==> config.mk <==
export PLATFORM = ihp-sg13g2
export DESIGN_NAME = spike_window_counter_flat
export DESIGN_NICKNAME = d
export VERILOG_FILES = /design/src/rtl/spike_window_counter_if.sv /design/src/rtl/spike_window_counter.sv /design/src/flat_wrapper.sv
export SDC_FILE = /design/constraint.sdc
export NUM_CORES = 1
export LEC_CHECK = 0
export BUFFER_PORTS_ARGS = -buffer_cell sg13g2_buf_2
export CELL_PAD_IN_SITES_DETAIL_PLACEMENT = 1
export CELL_PAD_IN_SITES_GLOBAL_PLACEMENT = 2
export CORE_MARGIN = 30
export CORE_UTILIZATION = 41
export DETAILED_ROUTE_END_ITERATION = 12
export GPL_TIMING_DRIVEN = 0
export PLACE_DENSITY_LB_ADDON = 0.1
export SLEW_MARGIN = 40
export SYNTH_ARGS = -nofsm -noshare
export SYNTH_HDL_FRONTEND = slang
export SYNTH_SLANG_ARGS = --single-unit
==> constraint.sdc <==
create_clock -name clk -period 9.1 [get_ports clk]
set_clock_uncertainty 0.05 [all_clocks]
set_input_delay 1.365 -clock clk [delete_from_list [all_inputs] [get_ports clk]]
set_output_delay 1.365 -clock clk [all_outputs]
set_load 0.01 [all_outputs]
==> src/rtl/spike_window_counter_if.sv <==
// spike_window_counter_if
//   Bundles the run/configuration inputs and the latched result outputs of
//   spike_window_counter. The host side uses the master modport and the
//   counter uses the slave modport.
//   Signals:
//     ena        host -> counter  run enable
//     spike_in   host -> counter  one spike line per channel
//     win_len    host -> counter  window length in cycles (0 acts as 1)
//     sel        host -> counter  channel select for count_out
//     count_out  counter -> host  latched count of channel sel
//     winner     counter -> host  lowest index holding the highest count
//     silent     counter -> host  every latched count is zero
//     valid      counter -> host  one-cycle pulse on a new result
interface spike_window_counter_if #(
   parameter int N_CH  = 8,
   parameter int CNT_W = 8,
   parameter int WIN_W = 16
);
   localparam int SEL_W = $clog2(N_CH);

   logic              ena;
   logic [N_CH-1:0]   spike_in;
   logic [WIN_W-1:0]  win_len;
   logic [SEL_W-1:0]  sel;
   logic [CNT_W-1:0]  count_out;
   logic [SEL_W-1:0]  winner;
   logic              silent;
   logic              valid;

   modport master (
      output ena, spike_in, win_len, sel,
      input  count_out, winner, silent, valid
   );

   modport slave (
      input  ena, spike_in, win_len, sel,
      output count_out, winner, silent, valid
   );
endinterface

==> src/rtl/spike_window_counter.sv <==
// spike_window_counter
//   Counts spike events per channel over back-to-back windows of win_len
//   cycles. At the end of each window the counts are copied to shadow
//   registers, the highest-count channel is flagged and valid pulses.
//   Dropping ena aborts the running window without touching latched results.
//   Ports:
//     clk    system clock, rising edge
//     rst_n  asynchronous active-low reset
//     bus    spike_window_counter_if.slave (ena, spike_in, win_len, sel in;
//            count_out, winner, silent, valid out)
//   Build option:
//     SPIKE_EDGE_DETECT_EN  count 0->1 transitions instead of high levels
//
//   state | meaning
//   IDLE  | not counting; first ena=1 cycle is cycle 0 of a window
//   COUNT | inside a window; wcnt holds cycles left including this one
module spike_window_counter #(
   parameter int N_CH  = 8,
   parameter int CNT_W = 8,
   parameter int WIN_W = 16
) (
   input logic                  clk,
   input logic                  rst_n,
   spike_window_counter_if.slave bus
);
   localparam int SEL_W = $clog2(N_CH);
   localparam logic [CNT_W-1:0] CNT_MAX = '1;

   typedef enum logic {IDLE, COUNT} state_t;

   state_t            state_q, state_d;
   logic [WIN_W-1:0]  wcnt_q, wcnt_d;
   logic [WIN_W-1:0]  win_eff;
   logic [WIN_W-1:0]  rem;
   logic              last;
   logic              latch;

   logic [CNT_W-1:0]  cnt_q    [N_CH];
   logic [CNT_W-1:0]  cnt_nxt  [N_CH];
   logic [CNT_W-1:0]  shadow_q [N_CH];
   logic [CNT_W-1:0]  max_v;
   logic [SEL_W-1:0]  win_nxt;
   logic              sil_nxt;
   logic [SEL_W-1:0]  winner_q;
   logic              silent_q;
   logic              valid_q;
   logic [N_CH-1:0]   event_v;

`ifdef SPIKE_EDGE_DETECT_EN
   logic [N_CH-1:0]   hist_q;

   // History tracks the lines every cycle, whether or not a window runs.
   always_ff @(posedge clk or negedge rst_n) begin
      if (!rst_n) begin
         hist_q <= '0;
      end else begin
         hist_q <= bus.spike_in;
      end
   end

   assign event_v = bus.spike_in & ~hist_q;
`else
   assign event_v = bus.spike_in;
`endif

   assign win_eff = (bus.win_len == '0) ? WIN_W'(1) : bus.win_len;
   // In IDLE the window has not been loaded yet, so the cycles left equal
   // the freshly sampled length; this lets a length-1 window end in cycle 0.
   assign rem  = (state_q == IDLE) ? win_eff : wcnt_q;
   assign last = bus.ena && (rem == WIN_W'(1));

   always_comb begin
      for (int i = 0; i < N_CH; i++) begin
         if (cnt_q[i] == CNT_MAX) begin
            cnt_nxt[i] = CNT_MAX;
         end else begin
            cnt_nxt[i] = cnt_q[i] + CNT_W'(event_v[i]);
         end
      end
   end

   // Strict greater-than keeps the lowest index on ties.
   always_comb begin
      max_v   = cnt_nxt[0];
      win_nxt = '0;
      for (int i = 1; i < N_CH; i++) begin
         if (cnt_nxt[i] > max_v) begin
            max_v   = cnt_nxt[i];
            win_nxt = SEL_W'(i);
         end
      end
      sil_nxt = (max_v == '0);
   end

   always_comb begin
      state_d = state_q;
      wcnt_d  = wcnt_q;
      latch   = 1'b0;
      case (state_q)
         IDLE: begin
            if (bus.ena) begin
               state_d = COUNT;
               latch   = last;
               wcnt_d  = last ? win_eff : win_eff - WIN_W'(1);
            end
         end
         COUNT: begin
            if (!bus.ena) begin
               state_d = IDLE;
               wcnt_d  = '0;
            end else if (last) begin
               latch  = 1'b1;
               wcnt_d = win_eff;
            end else begin
               wcnt_d = wcnt_q - WIN_W'(1);
            end
         end
         default: begin
            state_d = IDLE;
            wcnt_d  = '0;
         end
      endcase
   end

   always_ff @(posedge clk or negedge rst_n) begin
      if (!rst_n) begin
         state_q  <= IDLE;
         wcnt_q   <= '0;
         winner_q <= '0;
         silent_q <= 1'b1;
         valid_q  <= 1'b0;
         for (int i = 0; i < N_CH; i++) begin
            cnt_q[i]    <= '0;
            shadow_q[i] <= '0;
         end
      end else begin
         state_q <= state_d;
         wcnt_q  <= wcnt_d;
         valid_q <= latch;
         for (int i = 0; i < N_CH; i++) begin
            if (!bus.ena || latch) begin
               cnt_q[i] <= '0;
            end else begin
               cnt_q[i] <= cnt_nxt[i];
            end
         end
         if (latch) begin
            winner_q <= win_nxt;
            silent_q <= sil_nxt;
            for (int i = 0; i < N_CH; i++) begin
               shadow_q[i] <= cnt_nxt[i];
            end
         end
      end
   end

   // Select values beyond N_CH-1 read as zero.
   always_comb begin
      bus.count_out = '0;
      for (int i = 0; i < N_CH; i++) begin
         if (bus.sel == SEL_W'(i)) begin
            bus.count_out = shadow_q[i];
         end
      end
   end

   assign bus.winner = winner_q;
   assign bus.silent = silent_q;
   assign bus.valid  = valid_q;
endmodule

==> src/flat_wrapper.sv <==
// flat-port wrapper written by rule: the top's interface ports become plain ports
module spike_window_counter_flat 
#(
   parameter int N_CH  = 8,
   parameter int CNT_W = 8,
   parameter int WIN_W = 16
)
  (clk, rst_n, bus_ena, bus_spike_in, bus_win_len, bus_sel, bus_count_out, bus_winner, bus_silent, bus_valid);
  spike_window_counter_if #(.N_CH(N_CH), .CNT_W(CNT_W), .WIN_W(WIN_W)) bus_i ();
  input logic clk;
  input logic rst_n;
  input wire logic [$bits(bus_i.ena)-1:0] bus_ena;
  input wire logic [$bits(bus_i.spike_in)-1:0] bus_spike_in;
  input wire logic [$bits(bus_i.win_len)-1:0] bus_win_len;
  input wire logic [$bits(bus_i.sel)-1:0] bus_sel;
  output wire logic [$bits(bus_i.count_out)-1:0] bus_count_out;
  output wire logic [$bits(bus_i.winner)-1:0] bus_winner;
  output wire logic [$bits(bus_i.silent)-1:0] bus_silent;
  output wire logic [$bits(bus_i.valid)-1:0] bus_valid;
  assign bus_i.ena = bus_ena;
  assign bus_i.spike_in = bus_spike_in;
  assign bus_i.win_len = bus_win_len;
  assign bus_i.sel = bus_sel;
  assign bus_count_out = bus_i.count_out;
  assign bus_winner = bus_i.winner;
  assign bus_silent = bus_i.silent;
  assign bus_valid = bus_i.valid;
  spike_window_counter #(.N_CH(N_CH), .CNT_W(CNT_W), .WIN_W(WIN_W)) u_core (.clk(clk), .rst_n(rst_n), .bus(bus_i));
endmodule
==> metrics, run 1 <==
part of the Yosys area used for sequential elements a little under a third; nature of the critical path endpoint flop; overall track demand over capacity in global routing approximately a tenth; leading cell types in the layout, fill and taps excluded sg13g2_buf_1 (258), sg13g2_nand2_1 (190), sg13g2_o21ai_1 (165), sg13g2_nor2_1 (158), sg13g2_dfrbpq_1 (150); Hold WC Path Type flop to flop; final RePlAce weighted congestion about 0.5; number of optimization iterations in the first detailed-route pass 5; unique cell type count in the Yosys netlist just over 40; fmax between 100 and 150 MHz; initial core utilization between 40% and 50%; Most used DFF post-synth sg13g2_dfrbpq_1; most common library cell in the layout ignoring fill and taps sg13g2_buf_1; clock period minus worst slack slightly below 9000 ps; wire length on Metal4 1.80 mm; nature of the critical path startpoint input port; xor and xnor fraction of the mapped netlist area ~3.8%; highest cell delay on the worst timing path 210 ps; Worst Tran Pin Value approximately 510 ps; count of clock tree sinks 150; Core Rows 63; hpwl dp ~54 mm; worst reg2reg setup slack between 1000 and 1500 ps; fraction of the mapped netlist area in compound gates a little under a fifth; count of input and output buffers 33; power per cell area 131 mW/mm²; horizontal die dimension ~300 µm; fin area between 0.02 and 0.03 mm²; Routed Metal2 length around 33 mm; gate count after technology mapping 1744; maximum buffer depth of the clock tree 3; end-of-flow core utilization around 46%; Setup WS post-layout 320 ps; capturing point of the worst reg2reg path u_core.bus.silent; Avg WL per Cell about 35 µm; Slew Limit Fails 0; area of the core region 0.0569 mm²; Metal3 wirelength from detailed routing 33.1 mm; Clock Tree Root sg13g2_buf_8; CP dominant cell by count sg13g2_buf_4; maximum number of pins on one net before global-route repair 17; Final period util between 90% and 100%; share of synthesized cell area in and, or, nand and nor gates between 20% and 30%; number of levels in the clock H-tree 5; net count of the finished layout 1956; Worst Hold Path Cells 2; depth of the worst register-to-register path a little under 60; status complete, but fails checks; crit path max fanout 8; number of tap instances 0; overflow left after global routing 0; antenna violations before repair 0; total negative slack for setup checks 0 ps; number of inserted diodes 0; sink of the worst hold path u_core.shadow_q[39]; Static Leak 1890 nW; post-synth design cell area roughly 0.024 mm²; average size of a mapped cell about 13 µm²; Peak supply drop roughly 7 mV; layout-stage area growth over the synthesis result 11.0%; routed vias 13.0k; clock insertion delay at the later pin of the skew report around 380 ps; # hold bufs at CTS 0; Relative slew margins 79.8%; violated checks max-fanout violations; final hold violation count 0; pre-CTS setup slack -179 ps; height of the chip roughly 300 µm; max-capacitance violation count 0; Pwr Total roughly 3.4 mW; clock-pin transition on the worst setup and hold timing paths approximately 30 ps; main combinational cell family by area after synthesis simple AND/OR/NAND/NOR gates; vias in the first global route approximately 14k; Worst EP arrival about 9000 ps; area of placed instances between 0.02 and 0.025 mm²; number of top-level design ports 43; floorplan die area 0.0897 mm²; via/cell ratio approximately 6.7; post-synthesis sequential element count 150; total nets after synthesis 1774; share of final-layout standard cells stronger than drive strength 1 around a tenth; source of the worst hold timing path u_core.shadow_q[39]; launch point of the worst reg-to-reg path u_core.cnt_q[48]; cell with the largest stage delay on the worst path sg13g2_or4_1; clock buffer count from CTS roughly 50; Final Non-Filler Cells just under 2k; multiplexer share of the synthesized area 5.56%; TritonCTS clock tree built; worst-case hold slack between 200 and 250 ps; worst endpoint required time around 9300 ps; wire length after detailed routing 67.6 mm; Starting DRT DRC Count between 700 and 800; remaining routing DRC violations 0; number of nets with antenna violations after detailed routing 0; Yosys Warn Count 1; Setup-failing EPs final 0; setup repair after global routing missed its margin false; pins over their fanout limit 1; number of placed instances, taps included between 1.5k and 2k; first-pass GRT wire length a little over 100 mm; CP Class input port to flop
registers in the layout, indices dropped and copies added (netlist names):
signal,flops
u_core.bus.valid,1
u_core.bus.winner,3
u_core.cnt_q,64
u_core.shadow_q,64
u_core.bus.silent,1
u_core.state_q,1
u_core.wcnt_q,16
where the power goes:
| part | internal (mW) | switching (mW) | total [mW] |
|---|---|---|---|
| sequential | 0.922 | 0.0102 | 0.933 |
| combinational | 0.830 | 0.873 | 1.70 |
| clock | 0.525 | 0.262 | 0.788 |
cell families after synthesis:
| group | after synthesis |
|---|---|
| AOI/OAI and AO/OA | 418 |
| xor gates and xnor gates | 61 |
| buffers and inverters | 296 |
| DFF | 150 |
| muxes | 60 |
| and+or+nand+nor | 759 |
layer usage:
layer / global-route usage [%] / share of wire [%] / up-vias
Metal1: - / - / 6497
Metal2: 21.9 / 48 / 6271
Metal3: 17.5 / 49 / 261
Metal4: 0.223 / 2.7 / 4
Metal5: 0 / 0.016 / -
area by class of cell:
type | count | area [µm²]
timing repair buffer | 131 | 1030
fill | 4124 | 30800
inverter | 48 | 261
buffer | 248 | 2560
sequential | 150 | 7350
clock buffer | 49 | 1500
multi-input combinational | 1298 | 13400
clock inverter | 10 | 54.4
Yosys cell counts, drive strengths merged, types with 33 or more instances:
cell | number | area share [%]
nand2 | 197 | 6.2
buf | 248 | 11
a21o | 53 | 2.9
mux2 | 49 | 3.8
nand3 | 55 | 2.1
a221oi | 55 | 3.4
o21ai | 165 | 6.4
dfrbpq | 150 | 31
inv | 48 | 1.1
and2 | 76 | 2.9
nand2b | 33 | 1.3
or2 | 37 | 1.4
a22oi | 41 | 1.9
nand4 | 42 | 1.9
nor2 | 163 | 5.1
xnor2 | 47 | 2.9
a21oi | 104 | 4.1
nor3 | 35 | 1.4
worst max-delay path, delay by kind of cell:
kind | cells | cell delay [ps]
multiplexers | 3 | 510
AO/OA/AOI/OAI | 11 | 1490
buffers and inverters | 27 | 3230
AND/OR/NAND/NOR | 16 | 2240
XOR/XNOR | 1 | 160
worst max path at each step:
stage,start,endpoint,slack (ps),cells past startpoint
after floorplan,bus_spike_in[0],u_core.bus.winner[1],2170,50
after global placement,bus_spike_in[1],u_core.bus.winner[1],1360,47
after detailed placement,bus_spike_in[1],u_core.bus.silent,-180,57
after CTS,bus_spike_in[1],u_core.bus.silent,190,57
after global routing,bus_spike_in[1],u_core.bus.silent,8,59
final,bus_spike_in[1],u_core.bus.silent,320,58
timing repair:
item	4_1_cts	5_1_grt
setup endpoints to repair	0	4
setup buffers	0	4
resized for setup	0	5
(Power assumes the default switching activity.)
==> run 2: changes to the inputs <==
--- a/config.mk
+++ b/config.mk
@@ -12,7 +12,7 @@
 export CORE_UTILIZATION = 41
 export DETAILED_ROUTE_END_ITERATION = 12
 export GPL_TIMING_DRIVEN = 0
-export PLACE_DENSITY_LB_ADDON = 0.1
+export PLACE_DENSITY = 0.93
 export SLEW_MARGIN = 40
 export SYNTH_ARGS = -nofsm -noshare
 export SYNTH_HDL_FRONTEND = slang
==> metrics, run 2 (same netlist as run 1, synthesis figures left out) <==
CP dominant cell by count sg13g2_buf_8; Int Power 2.27 mW (-0.32%); Starting DRT DRC Count 840 (+18%); source of the worst hold timing path u_core.shadow_q[63]; leading cell types in the layout, fill and taps excluded sg13g2_buf_1 (256), sg13g2_nand2_1 (190), sg13g2_o21ai_1 (165), sg13g2_nor2_1 (158), sg13g2_dfrbpq_1 (150); pins over their fanout limit 1 (unchanged); final RePlAce weighted congestion 0.499 (+1.8%); NetSw 1.12 mW (-2.1%); share of power burned in registers 27.5% (+0.3 points); Setup-failing EPs final 0 (unchanged); number of top-level design ports 43 (unchanged); pre-CTS setup slack -112 ps (+67.4 ps); most common library cell in the layout ignoring fill and taps sg13g2_buf_1; height of the chip 300 µm (unchanged); Hold WC Path Type flop to flop; number of tap instances 0 (unchanged); status complete, but fails checks; net count of the finished layout 1953 (-0.15%); number of nets with antenna violations after detailed routing 0 (unchanged); Peak supply drop 5.48 mV (-21%); cell with the largest stage delay on the worst path sg13g2_mux2_1; Clock Tree Root sg13g2_buf_8; worst endpoint required time 9290 ps (about the same); first-pass GRT wire length 96.6 mm (-4.4%); Clk network pwr share 22.9% (about the same); floorplan die area 0.0897 mm² (unchanged); Pwr Total 3.39 mW (-0.90%); depth of the worst register-to-register path 57 (-1.7%); crit path max fanout 8 (unchanged); layout-stage area growth over the synthesis result 10.9% (about the same); power per cell area 130 mW/mm² (-0.82%); share of final-layout standard cells stronger than drive strength 1 10.4% (-0.036 points); count of clock tree sinks 150 (unchanged); number of fillers in the final layout 4157 (+0.80%); switching share of power 33.1% (-0.39 points); Worst EP arrival 8850 ps (-130 ps); highest cell delay on the worst timing path 240 ps (+30 ps); TritonCTS clock tree built; sink of the worst hold path u_core.shadow_q[63]; Slew Limit Fails 0 (unchanged); overflow left after global routing 0 (unchanged); Relative slew margins 79.9% (+0.17 points); Core Rows 63 (unchanged); fmax 115 MHz (+1.4%); Static Leak 1880 nW (-0.90%); CP Class input port to flop; largest registers in the final layout u_core.cnt_q x64, u_core.shadow_q x64, u_core.wcnt_q x16; Critical Path Start bus_spike_in[1]; number of placed instances, taps included 1870 (-0.053%); relative contribution of combinational cells to total power 49.6% (about the same); clock period minus worst slack 8660 ps (-118 ps); number of optimization iterations in the first detailed-route pass 4 (-1); launch point of the worst reg-to-reg path u_core.cnt_q[50]; clock buffer count from CTS 49 (unchanged); vias in the first global route 13.2k (-3.1%); clock-pin transition on the worst setup and hold timing paths 30 ps (about the same); routed vias 13.1k (+0.54%); area of the core region 0.0569 mm² (unchanged); antenna violations before repair 0 (unchanged); max-capacitance violation count 0 (unchanged); worst reg2reg setup slack 1240 ps (+110 ps); number of inserted diodes 0 (unchanged); via/cell ratio 6.79 (+0.70%); nature of the critical path endpoint flop; initial core utilization 41.3% (unchanged); capturing point of the worst reg2reg path u_core.bus.winner[1]; Worst Hold Path Cells 2 (unchanged); Final period util 95.2% (-1.3 points); Setup WS post-layout 438 ps (+118 ps); horizontal die dimension 300 µm (unchanged); setup repair after global routing missed its margin false; hpwl dp 51.8 mm (-4.7%); remaining routing DRC violations 0 (unchanged); violated checks max-fanout violations; nature of the critical path startpoint input port; overall track demand over capacity in global routing 9.26% (-0.57 points); maximum buffer depth of the clock tree 3 (unchanged); Worst Tran Pin Value 503 ps (-4.37 ps); count of input and output buffers 33 (unchanged); clock insertion delay at the later pin of the skew report 380 ps (about the same); number of levels in the clock H-tree 5 (unchanged); wire length after detailed routing 64.2 mm (-5.0%); Final Non-Filler Cells 1931 (-0.16%); Avg WL per Cell 33.2 µm (-4.9%); maximum number of pins on one net before global-route repair 17 (unchanged); final hold violation count 0 (unchanged)
==> run 2: cell type report <==
class                           count  area (µm²)  area share, %
Timing Repair Buffer              128        1000           3.84
Buffer                            248        2560           9.82
Clock inverter                     10        54.4          0.209
Sequential cell                   150        7350           28.2
Clock buffer                       49        1500           5.77
Multi-Input combinational cell   1298       13400           51.2
Inverter                           48         261           1.00
==> run 2: timing repair <==
item / 4_1_cts / 5_1_grt
resized for setup: 0 / 4
hold buffers: 0 / 0
setup buffers: 0 / 2
endpoints found under the setup margin: 0 / 4
==> run 2: metal layers <==
| metal | up-vias | wire, µm | track usage, % |
|---|---|---|---|
| Metal4 | 10 | 2780 | 0.309 |
| Metal5 | - | 88 | 0 |
| Metal3 | 364 | 29100 | 15.0 |
| Metal2 | 6236 | 32200 | 22.5 |
| Metal1 | 6494 | - | - |
==> run 2: through the flow <==
step,cell area [µm²],setup TNS (ps),hold slack (ps),utilization (%)
4_1_cts,26100,0,237,45.8
3_3_place_gp,23800,0,223,41.8
3_5_place_dp,24500,-402,230,43.0
5_1_grt,26100,0,248,45.8
2_1_floorplan,23500,0,210,-
6_report,26100,0,235,45.8
==> run 2: power groups by stage <==
stage / Sequential [mW] / Combinational (mW) / Clock (mW)
finish: 0.934 / 1.68 / 0.778
global route: 0.936 / 1.80 / 0.815
CTS: 0.934 / 1.62 / 0.782
detailed placement: 0.942 / 1.62 / 0
global placement: 0.945 / 1.54 / 0
floorplan: 0.939 / 1.26 / 0
==> run 2: worst max-delay path, delay by kind of cell <==
family          cells  cell delay (ps)
buf+inv            26             3040
compound gates     17             2270
simple gates       11             1600
mux                 2              390
xor+xnor            1              180
==> run 2: worst max-delay path by stage <==
stage,end,slack (ps)
global route,u_core.bus.winner[1],10
CTS,u_core.bus.winner[2],270
floorplan,u_core.bus.winner[1],2170
finish,u_core.bus.winner[1],440
global placement,u_core.bus.winner[2],1390
detailed placement,u_core.bus.winner[2],-110
==> run 3: changes to the inputs <==
--- a/config.mk
+++ b/config.mk
@@ -9,10 +9,10 @@
 export CELL_PAD_IN_SITES_DETAIL_PLACEMENT = 1
 export CELL_PAD_IN_SITES_GLOBAL_PLACEMENT = 2
 export CORE_MARGIN = 30
-export CORE_UTILIZATION = 41
+export CORE_UTILIZATION = 34
 export DETAILED_ROUTE_END_ITERATION = 12
 export GPL_TIMING_DRIVEN = 0
-export PLACE_DENSITY = 0.93
+export PLACE_DENSITY = 0.81
 export SLEW_MARGIN = 40
 export SYNTH_ARGS = -nofsm -noshare
 export SYNTH_HDL_FRONTEND = slang
==> metrics, run 3 (same netlist as run 1, synthesis figures left out) <==
max-capacitance violation count 0 (unchanged); clock-pin transition on the worst setup and hold timing paths 30 ps (about the same); status complete, but fails checks; overflow left after global routing 0 (unchanged); number of inserted diodes 0 (unchanged); Worst EP arrival 9010 ps (+160 ps); antenna violations before repair 0 (unchanged); Final Non-Filler Cells 1933 (+0.10%); Avg WL per Cell 34.9 µm (+5.1%); nature of the critical path startpoint input port; most common library cell in the layout ignoring fill and taps sg13g2_buf_1; nature of the critical path endpoint flop; net count of the finished layout 1955 (+0.10%); routed vias 13.0k (-0.67%); maximum number of pins on one net before global-route repair 17 (unchanged); Starting DRT DRC Count 654 (-22%); crit path max fanout 8 (unchanged); number of optimization iterations in the first detailed-route pass 5 (+1); via/cell ratio 6.73 (-0.77%); worst reg2reg setup slack 1110 ps (-130 ps); initial core utilization 34.3% (-7.0 points); Setup-failing EPs final 0 (unchanged); vias in the first global route 13.3k (+0.69%); horizontal die dimension 323 µm (+7.8%); first-pass GRT wire length 100 mm (+3.7%); height of the chip 323 µm (+7.8%); fmax 114 MHz (-1.5%); worst endpoint required time 9310 ps (+20 ps); # hold bufs at CTS 0 (unchanged); Hold WC Path Type flop to flop; power per cell area 131 mW/mm² (+1.1%); wire length after detailed routing 67.5 mm (+5.2%); TritonCTS clock tree built; number of levels in the clock H-tree 5 (unchanged); Pwr Total 3.43 mW (+1.1%); number of placed instances, taps included 1869 (-0.053%); count of clock tree sinks 150 (unchanged); Final period util 96.7% (+1.5 points); cell with the largest stage delay on the worst path sg13g2_a221oi_1; violated checks max-fanout violations; clock period minus worst slack 8800 ps (+135 ps); Static Leak 2610 nW (+39%); highest cell delay on the worst timing path 220 ps (-20 ps); hpwl dp 54.0 mm (+4.3%); Worst Tran Pin Value 480 ps (-22.8 ps); remaining routing DRC violations 0 (unchanged); final hold violation count 0 (unchanged); Core Rows 69 (+9.5%); layout-stage area growth over the synthesis result 11.0% (about the same); number of top-level design ports 43 (unchanged); Relative slew margins 80.8% (+0.91 points); clock buffer count from CTS 49 (unchanged); worst-case hold slack 233 ps (-1.72 ps); overall track demand over capacity in global routing 8.41% (-0.85 points); maximum buffer depth of the clock tree 3 (unchanged); floorplan die area 0.104 mm² (+16%); number of tap instances 0 (unchanged); largest registers in the final layout u_core.cnt_q x64, u_core.shadow_q x64, u_core.wcnt_q x16; leading cell types in the layout, fill and taps excluded sg13g2_buf_1 (256), sg13g2_nand2_1 (190), sg13g2_o21ai_1 (165), sg13g2_nor2_1 (158), sg13g2_dfrbpq_1 (150); count of input and output buffers 33 (unchanged); clock insertion delay at the later pin of the skew report 390 ps (about the same); pins over their fanout limit 1 (unchanged); share of final-layout standard cells stronger than drive strength 1 10.5% (+0.093 points); CP dominant cell by count sg13g2_buf_8; Slew Limit Fails 0 (unchanged); CP Class input port to flop; Peak supply drop 5.31 mV (-3.1%); number of nets with antenna violations after detailed routing 0 (unchanged); area of the core region 0.0685 mm² (+20%); Clock Tree Root sg13g2_buf_8; final RePlAce weighted congestion 0.488 (-2.1%)
-- run 3: cell count changes in the layout (fill, tap and decap cells not counted) --
cell          previous run  this run
sg13g2_buf_2            70        72
-- run 3: area by class of cell --
class                           count  area (µm²)
Sequential cell                   150        7350
Clock inverter                     10        54.4
Inverter                           48         261
Buffer                            248        2560
Timing Repair Buffer              130        1020
Fill cell                        5035       42400
Multi-Input combinational cell   1298       13400
Clock buffer                       49        1500
-- run 3: power breakdown --
| part | switching, mW | internal, mW |
|---|---|---|
| logic | 0.889 | 0.829 |
| clock network | 0.252 | 0.525 |
| registers | 0.0107 | 0.922 |
-- run 3: path summary, 6_finish.rpt --
check | cells past startpoint | endpoint | start
setup / recovery | 61 | u_core.bus.silent | bus_spike_in[1]
min in group asynchronous | 2 | u_core.wcnt_q[5] | rst_n
hold / removal | 2 | u_core.shadow_q[55] | u_core.shadow_q[55]
max in group asynchronous | 5 | u_core.shadow_q[36] | rst_n
hold reg to reg | 2 | u_core.shadow_q[55] | u_core.shadow_q[55]
setup reg to reg | 61 | u_core.bus.silent | u_core.cnt_q[48]
-- run 3: what timing repair did --
action	4_1_cts	5_1_grt
setup buffers	0	5
resized for setup	0	6
setup endpoints to repair	0	4
-- run 3: routing by layer --
metal | vias up | part of all wire [%] | global-route usage [%] | routed length, µm
Metal2 | 6240 | 51 | 20.3 | 34500
Metal4 | 2 | 2.8 | 0.0245 | 1900
Metal3 | 282 | 46 | 13.9 | 31100
Metal1 | 6492 | - | - | -
Metal5 | - | 0.019 | 0 | 13
-- run 3: worst max-delay path: cells and delay by family --
family / cells / cell delay, ps
mux: 2 / 360
xor+xnor: 1 / 200
compound gates: 15 / 1910
simple gates: 13 / 1650
buf+inv: 30 / 3500
-- run 3: metrics by stage --
step           instance area [µm²]  util [%]  TNS [ps]  setup slack [ps]
6_report                     26100      38.1         0               303
5_1_grt                      26100      38.1      -137             -49.4
4_1_cts                      26000      38.0         0              29.7
3_5_place_dp                 24500      35.8     -1270              -325
3_3_place_gp                 23800      34.8         0              1260
2_1_floorplan                23500         -         0              2170
